[config.mk]
export PLATFORM = ihp-sg13g2
export DESIGN_NAME = mem_arbiter
export DESIGN_NICKNAME = d
export VERILOG_FILES = /design/src/rtl/mem_arbiter.sv
export SDC_FILE = /design/constraint.sdc
export NUM_CORES = 1
export LEC_CHECK = 0
export BUFFER_PORTS_ARGS = -buffer_cell sg13g2_buf_2
export CORE_AREA = 30 30 153 156
export DETAILED_ROUTE_END_ITERATION = 8
export DIE_AREA = 0 0 183 186
export PLACE_DENSITY_LB_ADDON = 0.05
export SLEW_MARGIN = 20
export SYNTH_ARGS = -nofsm -noshare
export SYNTH_HDL_FRONTEND = slang
export SYNTH_SLANG_ARGS = --single-unit
[constraint.sdc]
create_clock -name clk -period 1.1 [get_ports clk]
set_input_delay 0.055 -clock clk [delete_from_list [all_inputs] [get_ports clk]]
set_output_delay 0.055 -clock clk [all_outputs]
set_load 0.05 [all_outputs]
[src/rtl/mem_arbiter.sv]
// mem_arbiter: round-robin arbiter of fetch (m0, read-only) and load/store (m1) masters onto a single-port RAM with LAT-cycle reads
module mem_arbiter #(
  parameter int AW  = 32,
  parameter int LAT = 1
) (
  input  logic          clk,
  input  logic          rstn,
  input  logic          m0_req,
  input  logic [AW-1:0] m0_addr,
  output logic          m0_gnt,
  output logic          m0_rvalid,
  output logic [31:0]   m0_rdata,
  input  logic          m1_req,
  input  logic [AW-1:0] m1_addr,
  input  logic          m1_we,
  input  logic [31:0]   m1_wdata,
  input  logic [3:0]    m1_wstrb,
  output logic          m1_gnt,
  output logic          m1_rvalid,
  output logic [31:0]   m1_rdata,
  output logic          mem_en,
  output logic          mem_we,
  output logic [AW-1:0] mem_addr,
  output logic [31:0]   mem_wdata,
  output logic [3:0]    mem_wstrb,
  input  logic [31:0]   mem_rdata
);
  typedef enum logic {IDLE, WAIT} state_t;
  state_t     state_q;
  logic [2:0] cnt_q;
  logic       owner_q, last_q, idle, rd;
  assign idle      = rstn && state_q == IDLE;
  assign m1_gnt    = idle && m1_req && (!m0_req || !last_q);
  assign m0_gnt    = idle && m0_req && !m1_gnt;
  assign mem_en    = m0_gnt || m1_gnt;
  assign mem_we    = m1_gnt && m1_we;
  assign mem_addr  = m1_gnt ? m1_addr : m0_gnt ? m0_addr : '0;
  assign mem_wdata = m1_gnt ? m1_wdata : '0;
  assign mem_wstrb = m1_gnt ? m1_wstrb : '0;
  assign rd        = mem_en && !mem_we;
  always_ff @(posedge clk or negedge rstn) begin
    if (!rstn) begin
      state_q   <= IDLE;
      cnt_q     <= '0;
      owner_q   <= 1'b0;
      last_q    <= 1'b0;
      m0_rvalid <= 1'b0;
      m1_rvalid <= 1'b0;
      m0_rdata  <= '0;
      m1_rdata  <= '0;
    end else begin
      m0_rvalid <= 1'b0;
      m1_rvalid <= 1'b0;
      if (mem_en) last_q <= m1_gnt;
      if (state_q == IDLE) begin
        if (rd) begin
          state_q <= WAIT;
          cnt_q   <= 3'(LAT);
          owner_q <= m1_gnt;
        end
      end else begin
        cnt_q <= cnt_q - 3'd1;
        if (cnt_q == 3'd1) begin
          state_q <= IDLE;
          if (owner_q) begin
            m1_rdata  <= mem_rdata;
            m1_rvalid <= 1'b1;
          end else begin
            m0_rdata  <= mem_rdata;
            m0_rvalid <= 1'b1;
          end
        end
      end
    end
  end
endmodule

---- Word level (Yosys, flattened, before mapping) ----
Cells that the tools add are included.
cells by class
  add/subtract/negate cells ............... 1
  eq/ne operators ......................... 1
  multiplexer cells ....................... 15
  bitwise logic cells ..................... 2
  reductions and logical operators ........ 17
operators by type and width
  operator                                                            number
  32-bit 2-to-1 mux                                                   3
  1-bit 2-to-1 mux                                                    9
  1-bit logical AND                                                   7
  3-bit 2-to-1 mux                                                    2
  3-bit AND reduction                                                 2
  1-bit logical NOT                                                   4
  4-bit 2-to-1 mux                                                    1
  3-bit by 1-bit == test with 1-bit output, second input constant     1
  3-bit by 1-bit subtractor with 3-bit output, second input constant  1
  1-bit logical OR                                                    2
  1-bit inverter                                                      2
  2-bit AND reduction                                                 1
  2-bit nonzero test                                                  1
word-level totals
  register bits ........................... 72
  bits of input ports ..................... 137
  output and inout port bits .............. 138
  logic and storage cells ................. 44

---- Longest topological paths before layout ----
Gate-level depths: netlist (run 1).
  word-level depth ........................ 10
  mapped depth ............................ 5
  gate-level depth less buffers ........... 4

---- Worst setup path before layout (run 1) ----
No wires, ideal clock.
  kind .................................... reg-to-output
  start point ............................. register state_q
  end point ............................... output port mem_wdata[24]
  data arrival time ....................... 0.948 ns
  data required time ...................... 1.045 ns
  path slack .............................. 0.097 ns
  cell stages (with the launch flop) ...... 6
  buffers on the path ..................... 1
  cells stage by stage .................... dfrbpq_1 -> nand3b_1 -> nand2b_1 -> inv_1 -> buf_2 -> and2_1
on the way
  cells in the longest elaborated chain, start to end .. 5
RTL lines
  what                             RTL line  RTL
  from (decl)                      29        state_t state_q;
  from (signal assigned)           43        state_q <= IDLE;
  from (signal assigned)           57        state_q <= WAIT;
  from (signal assigned)           64        state_q <= IDLE;
  1-bit inverter (no source line)  -
  1-bit logical AND                32        assign idle = rstn && state_q == IDLE;
  1-bit logical AND (2 in a row)   33        assign m1_gnt = idle && m1_req && (!m0_req || !last_q);
  named net m1_gnt                 18        output logic m1_gnt,
  32-bit 2-to-1 mux                38        assign mem_wdata = m1_gnt ? m1_wdata : '0;
  to (decl)                        24        output logic [31:0] mem_wdata,
The timed path passes the listed nets, and every way through them passes these cells.

---- Worst setup path after layout (run 1) ----
  start point ............................. register state_q
  end point ............................... output port mem_addr[28]
on the way
  cells in the longest elaborated chain, start to end .. 8
  elaborated cells on any way between the ends .. 9
  those cells by class .................... mux (2); bitwise (1); reduce/logical (6)
RTL lines
  what                               RTL line  RTL
  1-bit inverter (no source line) *  -
  1-bit logical AND *                32
  1-bit logical AND (2 in a row)     33
  1-bit logical NOT                  34        assign m0_gnt = idle && m0_req && !m1_gnt;
  1-bit logical AND                  34
  32-bit 2-to-1 mux                  37        assign mem_addr = m1_gnt ? m1_addr : m0_gnt ? m0_addr : '0;
  32-bit 2-to-1 mux *                37
  to (decl)                          23        output logic [AW-1:0] mem_addr,
Every way passes the cells marked *; elsewhere a longest branch is shown, timed or not.

==> flow_metrics.py, run 1 <==
metrics = {
    "run_status": {
        "status": "finished, violations left",
        "violations": "fanout limit, setup timing",
    },
    "setup_path": {
        "cp-start-kind": "register",
        "path_max_fanout": 8,
        "cp-end-kind": "output port",
        "path_class": "reg -> out",
        "crit_required_ns": 1.04,
        "cp-startpoint": "state_q$_DFF_PN0_",
        "rr_startpoint": "state_q$_DFF_PN0_",
        "cp.arrival_ns": 1.34,
    },
    "grt": {
        "grt_max_degree": 17,
        "grt.overflow.total": 0,
        "grt_pass1_vias": 4266,
        "antenna_found_initial": 0,
        "grt_pass1_wl_um": 36900,
        "grtUsageTotal_pct": 10.3,
    },
    "clocking": {
        "cts_tree": "done",
        "cts_buffers": 17,
        "clock-root-buffer": "buf_4",
        "clk_latency_ns": 0.33,
        "clk_pin_slew_ns": 0.03,
        "cts.sinks": 72,
        "ctsLongestPathBuffers": 2,
        "cts-htree-levels": 4,
    },
    "pwr": {
        "intPower_mw": 9.34,
        "p_clk_share_pct": 12.5,
        "p_seq_share_pct": 39.5,
        "p_switching_mw": 5.17,
        "swShare_pct": 35.6,
        "leakage_nw": 368,
        "power.density_mw_per_mm2": 1190,
        "vdd_drop_max_mv": 22.6,
        "combPwrFrac_pct": 48.0,
    },
    "die": {
        "row_count": 33,
        "die_y_um": 186,
        "fp.dieW_um": 183,
        "initial_core_util_pct": 42.7,
        "taps": 0,
        "die-area_mm2": 0.0340,
        "core_area_mm2": 0.0153,
        "num_io_pins": 275,
    },
    "cells_and_area": {
        "multi_input_area_mm2": 0.00270,
        "fin_nets": 839,
        "antennaDiodeCount": 0,
        "finalNonFillerCells": 708,
        "register_area_mm2": 0.00353,
        "final_cell_mix": "212 x buf_2, 93 x buf_8, 71 x dfrbpq_1",
        "fin_util_pct": 80.1,
        "layout.cells.most_common": "buf_2",
        "drive_above_1_share_pct": 53.0,
        "area_growth_pct": 87.5,
        "fillerInstances": 490,
    },
    "job": {
        "drv_cap": 0,
    },
    "routing": {
        "drt_pass1_iterations": 4,
        "drtIter0Drc": 217,
        "wl_metal2_um": 14000,
        "route.metal4.wl_um": 544,
        "routedWlPerCell_um": 39.8,
        "ant_nets": 0,
        "wl_um": 28200,
        "route.detailed.drc": 0,
        "vias": 3938,
        "route.metal3.wl_um": 13500,
        "viasPerCell": 5.56,
    },
    "synthesis": {
        "synthesis.instances": 327,
        "yosys_warnings": 1,
        "synth_seq_cells": 72,
        "synth.distinct_cells": 23,
        "synth-seq-area-share_pct": 54.0,
        "syn_area_mm2": 0.00653,
        "syn_avg_cell_area_um2": 20.0,
        "synth_fp_nets": 464,
    },
    "sta": {
        "post-route-min-period_ns": 1.40,
        "worstMarginPinSlew_ns": 0.235,
        "skew_ns": 0.0116,
        "fmax_mhz": 714,
        "slew_violations": 0,
        "setup_viol": 71,
        "setup_slack_ns": -0.300,
        "hold_viol_final": 0,
        "slew_headroom_pct": 90.6,
        "drv_fanout": 1,
        "rsz0062_at_grt": "yes",
        "period_share_pct": 127,
    },
    "placement": {
        "gp_congestion": 0.654,
        "hpwl_um": 19900,
        "dp_cells": 633,
        "numPortBuffers": 274,
    },
    "hold_path": {
        "hp-class": "in -> async",
    },
}
-- power by group through the flow --
stage / Combinational (mW) / Sequential, mW / Clock, mW
global route: 7.26 / 5.86 / 1.95
detailed placement: 5.82 / 5.76 / 0
finish: 6.97 / 5.74 / 1.81
CTS: 6.66 / 5.74 / 1.84
floorplan: 2.02 / 7.64 / 0
global placement: 5.78 / 5.72 / 0
-- per-stage QoR --
stage               setup slack (ns)  total power [mW]  TNS [ns]  hold slack (ns)  instance area, um^2
finish                        -0.300              14.5    -14.80           0.0633                12200
floorplan                     0.0969              9.66         0            0.134                 6530
CTS                           -0.214              14.2    -12.03           0.0401                11800
detailed placement            0.0297              11.6         0            0.230                 9200
global route                  -0.382              15.1    -19.46           0.0549                12200
global placement              0.0559              11.5         0            0.231                 9200
-- cells by family (layout without fill, tap and decap cells) --
kind of cell,after synthesis,after routing,share of synthesized area [%]
mux,64,64,17.8
buf+inv,63,444,7.98
flops,72,72,54.0
simple gates,84,84,11.9
compound gates,42,42,7.81
xor+xnor,2,2,0.445
-- worst paths after layout --
check / to / slack [ns] / cells after the start
worst max-delay path: mem_addr[28] / -0.30 / 7
worst min-delay path: last_q$_DFFE_PN0P_ / 0.06 / 2
worst max register to register: m1_rdata[17]$_DFFE_PN0P_ / 0.04 / 6
worst min register to register: owner_q$_DFFE_PN0P_ / 0.31 / 2
max in group asynchronous: m0_rdata[30]$_DFFE_PN0P_ / 0.54 / 4
min in group clk: last_q$_DFFE_PN0P_ / 0.07 / 4
-- Yosys cell counts (all sizes together) --
master | number | share of area, %
dfrbpq | 72 | 54
mux2 | 64 | 18
inv | 40 | 3.3
and2 | 37 | 5.1
a21o | 34 | 6.6
nor3 | 32 | 4.4
buf | 23 | 4.6
nor2b | 4 | 0.61
a22oi | 3 | 0.50
nand2b | 3 | 0.42
o21ai | 3 | 0.42
a21oi | 2 | 0.28
nand2 | 2 | 0.22
nand3b | 2 | 0.39
xor2 | 2 | 0.44
and4 | 1 | 0.22
nand4 | 1 | 0.17
nor2 | 1 | 0.11
or3 | 1 | 0.19
-- sequential cells by signal, summed over array words and instances (netlist names) --
name / flops
cnt_q: 3
state_q: 1
last_q: 1
m1_rvalid: 1
m0_rvalid: 1
m1_rdata: 32
m0_rdata: 32
owner_q: 1
-- worst max-delay path, stage by stage, from the launching register on --
cell	delay [ns]
dfrbpq_2	0.20
buf_8	0.08
nand3b_1	0.15
buf_8	0.14
buf_2	0.12
nor3_1	0.12
a21o_1	0.12
buf_8	0.09
-- layer usage --
layer	global-route usage [%]	part of all wire, %
Metal2	23.8	50
Metal3	17.9	48
Metal5	0	0.28
Metal4	0.185	1.9
-- repair_timing --
| action | in CTS | in global routing |
|---|---|---|
| hold buffers | 34 | 0 |
| gates resized for setup | 197 | 54 |
| setup endpoints to repair | 72 | 94 |
| endpoints found under the hold margin | 68 | 0 |
| pin swaps | 52 | 7 |
| setup buffers | 17 | 7 |
-- cell type report --
class	count	area share [%]
multi-input combinational	192	22.0
clock inverter	8	0.356
clock buffer	17	3.20
inverter	40	1.88
timing repair buffer	379	43.7
sequential	72	28.8
Power figures use the tool's default switching activity.
==> run 2: changes to the inputs <==
ABC_AREA = 1   (was unset)
CORE_AREA = 30 30 152 155   (was 30 30 153 156)
DIE_AREA = 0 0 182 185   (was 0 0 183 186)
==> run 2 against run 1 <==
  * The run still ends with fanout limit, setup timing unresolved
  * Final area shrank 5.5%
  * Synthesized cell count is 31% higher
  * Clock power increased by 2%
  * Maximum frequency rose by 6.5%
  * Total power fell by 5.2%
  * Routed wire length shrank 7.9%
  * Cell count up 14%
  * Critical path depth increased by 1
  * Combinational power shrank 12%
  * Area after synthesis shrank 1.4%
  * Sequential power barely moved
  * Global-route usage shrank 0.57 points
  * Largest power group unchanged
  * Highest routed layer unchanged
==> flow_metrics.py, run 2 <==
metrics = {
    "setup_path": {
        "crit_path_max_incr_delay_ns": 0.20,
        "r2r-end": "m1_rdata[2]$_DFFE_PN0P_",
        "cp_common_cell": "nand2_2",
        "r2r_setup_slack_ns": 0.07,
        "cp_cell_sequence": "nand2_2 -> nand2_2 -> buf_1 -> nand2_2 -> buf_8 -> buf_16 -> o21ai_1 -> buf_4",
        "rr_worst_depth": 6,
        "worst_path_max_delay_cell": "dfrbpq_2",
        "path_max_fanout": 8,
        "cp-start-kind": "register",
        "cp.arrival_ns": 1.26,
        "crit_required_ns": 1.04,
        "rr_startpoint": "cnt_q[0]$_DFFE_PN0P_",
        "path_class": "reg -> out",
        "cp-end-kind": "output port",
    },
    "sta": {
        "setup_viol": 69,
        "post-route-min-period_ns": 1.31,
        "slew_headroom_pct": 90.9,
        "fin_tns_setup_ns": -10.23,
        "period_share_pct": 119,
        "slew_violations": 0,
        "setup_slack_ns": -0.214,
        "rsz0062_at_grt": "yes",
        "worstMarginPinSlew_ns": 0.229,
        "hold_viol_final": 0,
        "drv_fanout": 1,
        "skew_ns": 0.00429,
        "fmax_mhz": 761,
    },
    "placement": {
        "gp_congestion": 0.650,
        "dp_cells": 733,
        "numPortBuffers": 274,
        "pre_cts_slack_ns": 0.00981,
        "hpwl_um": 19900,
    },
    "synthesis": {
        "synth_seq_cells": 72,
        "synth.distinct_cells": 19,
        "synth-seq-area-share_pct": 54.8,
        "synthesis.instances": 428,
        "ys.flop_type": "dfrbpq_1",
        "synth_top_area_cell": "dfrbpq_1",
        "syn_area_mm2": 0.00644,
        "synth_fp_nets": 565,
        "synth-simple-area-share_pct": 19.2,
        "synthMuxAreaShare_pct": 0,
        "yosysMostFrequentCell": "nand2_1",
        "yosys-top-cells-area": "dfrbpq_1 55%, o21ai_1 14%, nand2_1 12%",
        "synth_commonest_cells": "104 x nand2_1, 100 x o21ai_1, 76 x inv_1, 72 x dfrbpq_1, 26 x nor2b_1",
        "synth_comb_area_leader": "simple AND/OR/NAND/NOR gates",
        "synth-xor-area-share_pct": 0.225,
        "synth-compound-area-share_pct": 14.4,
        "synth_top_area_share_pct": 54.8,
        "yosys_warnings": 1,
        "syn_avg_cell_area_um2": 15.0,
    },
    "routing": {
        "drtIter0Drc": 270,
        "drt_pass1_iterations": 4,
        "routedWlPerCell_um": 32.0,
        "route.detailed.drc": 0,
        "ant_nets": 0,
        "vias": 4295,
        "wl_um": 26000,
        "viasPerCell": 5.30,
    },
    "cells_and_area": {
        "fin_nets": 941,
        "top_regs": "m0_rdata x32, m1_rdata x32, cnt_q x3",
        "finalNonFillerCells": 810,
        "fin_util_pct": 76.3,
        "drive_above_1_share_pct": 46.5,
        "layout.cells.most_common": "buf_2",
        "antennaDiodeCount": 0,
        "final_cell_mix": "217 x buf_2, 101 x nand2_1, 100 x o21ai_1",
        "area_growth_pct": 79.6,
    },
    "grt": {
        "grtUsageTotal_pct": 9.73,
        "grt_pass1_vias": 4310,
        "grt_pass1_wl_um": 34800,
        "antenna_found_initial": 0,
        "grt_max_degree": 17,
        "grt.overflow.total": 0,
    },
    "clocking": {
        "ctsLongestPathBuffers": 2,
        "clk_latency_ns": 0.33,
        "cts_buffers": 17,
        "cts-htree-levels": 4,
        "cts.sinks": 72,
        "clk_pin_slew_ns": 0.03,
        "cts_tree": "done",
        "clock-root-buffer": "buf_4",
    },
    "run_status": {
        "status": "finished, violations left",
        "violations": "fanout limit, setup timing",
    },
    "pwr": {
        "leakage_nw": 358,
        "vdd_drop_max_mv": 31.1,
        "power.density_mw_per_mm2": 1190,
    },
    "die": {
        "core_area_mm2": 0.0151,
        "fp.dieW_um": 182,
        "die_y_um": 185,
        "initial_core_util_pct": 42.5,
        "num_io_pins": 275,
        "taps": 0,
        "row_count": 33,
        "die-area_mm2": 0.0337,
    },
    "job": {
        "drv_cap": 0,
    },
    "hold_path": {
        "hp-class": "in -> async",
    },
}
## run 2: critical path: cells and delay by family (launching register included)
family                 cells  cell delay [ns]
buffers and inverters      4             0.44
flip-flops                 1             0.20
AND/OR/NAND/NOR            3             0.16
AO/OA/AOI/OAI              1             0.14
## run 2: routing by layer
| layer | wire [um] | up-vias | share of wire (%) | global-route usage, % |
|---|---|---|---|---|
| Metal3 | 10700 | 136 | 41 | 14.5 |
| Metal5 | 7 | - | 0.027 | 0 |
| Metal1 | - | 2133 | - | - |
| Metal2 | 14100 | 2024 | 54 | 25.6 |
| Metal4 | 1080 | 2 | 4.1 | 0.200 |
## run 2: cells by family (layout without fill, tap and decap cells)
kind of cell,Yosys count,after routing
buf+inv,101,483
flops,72,72
xor+xnor,1,1
compound gates,102,102
simple gates,152,152
## run 2: how the worst max path moves through the flow
stage                            start            to  slack (ns)
floorplan            state_q$_DFF_PN0_  mem_addr[10]        0.03
global placement    last_q$_DFFE_PN0P_  mem_addr[17]        0.07
detailed placement  last_q$_DFFE_PN0P_  mem_addr[21]        0.01
CTS                  state_q$_DFF_PN0_  mem_addr[18]       -0.20
global route         state_q$_DFF_PN0_  mem_addr[21]       -0.29
finish              last_q$_DFFE_PN0P_  mem_addr[21]       -0.21
## run 2: cell type report
type                       instances  area [um^2]
clock inverter                     8         43.5
inverter                          77          430
clock buffer                      17          392
multi-input combinational        255         2280
timing repair buffer             381         4880
sequential                        72         3530
fill                             636         3590
## run 2: metrics by stage
step | instance area [um^2] | total power [mW] | hold slack (ns)
after CTS | 11200 | 13.6 | 0.0356
after global placement | 9070 | 11.1 | 0.216
final | 11600 | 13.8 | 0.0293
after detailed placement | 9070 | 11.2 | 0.216
after global routing | 11600 | 14.4 | 0.0165
after floorplan | 6440 | 9.33 | 0.137
## run 2: what timing repair did
item                                   in CTS  in global routing
gates resized for setup                   159                 43
pin swaps                                   6                  8
setup endpoints to repair                  70                115
setup buffers                              10                  9
hold buffers                               33                  0
endpoints found under the hold margin      65                  0
## run 2: power breakdown
group	switching [mW]	internal, mW
clock	0.732	1.12
combinational	4.04	2.12
sequential	0.425	5.33
total	5.20	8.57
==> run 3: changes to the inputs <==
CTS_BUF_LIST = sg13g2_buf_8   (was unset)
==> run 3 against run 2 <==
  * The flow still finishes with violations (fanout limit, setup timing)
  * Register-to-register slack barely moved
  * Via count fell by 4.0%
  * Die area did not move
  * Largest cell class unchanged
==> flow_metrics.py, run 3 (synthesized netlist as in run 2, its figures left out) <==
metrics = {
    "routing": {
        "drtIter0Drc": 221,
        "wl_metal2_um": 13500,
        "viasPerCell": 5.29,
        "route.metal4.wl_um": 919,
        "route.detailed.drc": 0,
        "drt_pass1_iterations": 4,
        "vias": 4124,
        "ant_nets": 0,
        "routedWlPerCell_um": 32.1,
        "route.metal3.wl_um": 10500,
        "wl_um": 25000,
    },
    "setup_path": {
        "r2r_setup_slack_ns": 0.06,
        "cp-end-kind": "output port",
        "cp_cell_sequence": "inv_2 -> nand2_2 -> nor2_2 -> buf_8 -> buf_16 -> nand2_1 -> o21ai_1 -> buf_4",
        "critPathBufInv": 4,
        "path_max_fanout": 8,
        "worst_path_max_delay_cell": "dfrbpq_2",
        "crit_path_max_incr_delay_ns": 0.18,
        "crit_required_ns": 1.04,
        "path_class": "reg -> out",
        "cp-start-kind": "register",
        "cp_top_family": "buffers and inverters",
        "cp.arrival_ns": 1.14,
    },
    "placement": {
        "gp_congestion": 0.650,
        "numPortBuffers": 274,
        "hpwl_um": 19900,
    },
    "die": {
        "fp.dieW_um": 182,
        "initial_core_util_pct": 42.5,
        "die_y_um": 185,
        "core_area_mm2": 0.0151,
        "taps": 0,
        "row_count": 33,
        "num_io_pins": 275,
        "die-area_mm2": 0.0337,
    },
    "cells_and_area": {
        "area_growth_pct": 71.6,
        "layout.cells.most_common": "buf_2",
        "top_regs": "m0_rdata x32, m1_rdata x32, cnt_q x3",
        "final_cell_mix": "215 x buf_2, 100 x o21ai_1, 86 x nand2_1",
        "fin_util_pct": 72.9,
        "drive_above_1_share_pct": 50.1,
        "fin_nets": 910,
        "antennaDiodeCount": 0,
        "fillerInstances": 670,
    },
    "sta": {
        "skew_ns": 0.00334,
        "slew_violations": 0,
        "hold_viol_final": 0,
        "drv_fanout": 1,
        "period_share_pct": 108,
        "post-route-min-period_ns": 1.19,
        "worstMarginPinSlew_ns": 0.234,
        "fmax_mhz": 840,
        "setup_viol": 61,
        "slew_headroom_pct": 90.7,
        "setup_slack_ns": -0.0911,
        "rsz0062_at_grt": "yes",
    },
    "pwr": {
        "swShare_pct": 37.7,
        "leakage_nw": 380,
        "p_seq_share_pct": 42.0,
        "power.density_mw_per_mm2": 1240,
        "totalPowerFinal_mw": 13.7,
        "intPower_mw": 8.52,
        "combPwrFrac_pct": 44.3,
        "p_switching_mw": 5.17,
        "vdd_drop_max_mv": 21.9,
        "p_clk_share_pct": 13.7,
    },
    "grt": {
        "grt_pass1_vias": 4128,
        "grt.overflow.total": 0,
        "antenna_found_initial": 0,
        "grt_max_degree": 17,
        "grt_pass1_wl_um": 33500,
        "grtUsageTotal_pct": 9.41,
    },
    "clocking": {
        "ctsLongestPathBuffers": 2,
        "cts.sinks": 72,
        "clock-root-buffer": "buf_8",
        "cts-htree-levels": 4,
        "clk_latency_ns": 0.22,
        "cts_tree": "done",
        "cts_buffers": 17,
        "clk_pin_slew_ns": 0.03,
    },
    "hold_path": {
        "hp-class": "in -> reg",
    },
    "run_status": {
        "status": "finished, violations left",
        "violations": "fanout limit, setup timing",
    },
    "job": {
        "drv_cap": 0,
    },
}
run 3: changes by cell type in the layout (fill, tap and decap cells not counted), sizes merged:
cell,delta
dlygate4sd3,-32
buf,+1
run 3: through the flow:
stage          instances  hold slack [ns]  setup WS, ns  area (um^2)  TNS [ns]
6_report             779           0.0194       -0.0911        11000     -2.57
5_1_grt              779          0.00110        -0.191        11000     -7.86
4_1_cts              769          0.00948       -0.0933        10600     -3.37
3_5_place_dp         733            0.216       0.00981         9070         0
3_3_place_gp         733            0.216        0.0737         9070         0
2_1_floorplan        428            0.137        0.0343         6440         0
run 3: power by group through the flow:
stage          Combinational, mW  Clock, mW  Sequential, mW
6_report                    6.06       1.88            5.76
5_1_grt                     6.46       2.02            5.86
4_1_cts                     5.87       1.91            5.75
3_5_place_dp                5.43          0            5.77
3_3_place_gp                5.36          0            5.75
2_1_floorplan               1.71          0            7.62
run 3: path summary, 6_finish.rpt:
kind | from | to | cells after the start
max reg2reg | cnt_q[0]$_DFFE_PN0P_ | m1_rdata[2]$_DFFE_PN0P_ | 6
max in group asynchronous | rstn | last_q$_DFFE_PN0P_ | 4
min | mem_rdata[5] | m0_rdata[5]$_DFFE_PN0P_ | 3
min reg2reg | m0_rdata[6]$_DFFE_PN0P_ | m0_rdata[6]$_DFFE_PN0P_ | 2
max | state_q$_DFF_PN0_ | mem_addr[20] | 8
min in group asynchronous | rstn | m1_rdata[4]$_DFFE_PN0P_ | 2
run 3: layout make-up:
cell class | instances | area, um^2 | share of cell area [%]
timing repair buffer | 350 | 4300 | 39.0
multi-input combinational | 255 | 2340 | 21.1
sequential | 72 | 3530 | 32.0
clock inverter | 8 | 43.5 | 0.394
clock buffer | 17 | 401 | 3.63
inverter | 77 | 430 | 3.89
run 3: timing repair:
action | in CTS | in global routing
resized for setup | 150 | 61
cloned | 0 | 0
setup endpoints to repair | 68 | 111
hold buffers | 1 | 0
hold endpoints to repair | 1 | 0
setup buffers | 10 | 10
pin swaps | 6 | 8
run 3: worst min-delay path: cells and delay by family:
kind	cells	cell delay [ns]
AOI/OAI and AO/OA	1	0.06
buffers and inverters	2	0.10
run 3: layer usage:
metal,track usage [%],vias to the layer above,part of all wire (%)
Metal1,-,2073,-
Metal2,24.4,1930,54
Metal3,14.2,119,42
Metal4,0.293,2,3.7
Metal5,0,-,0.12
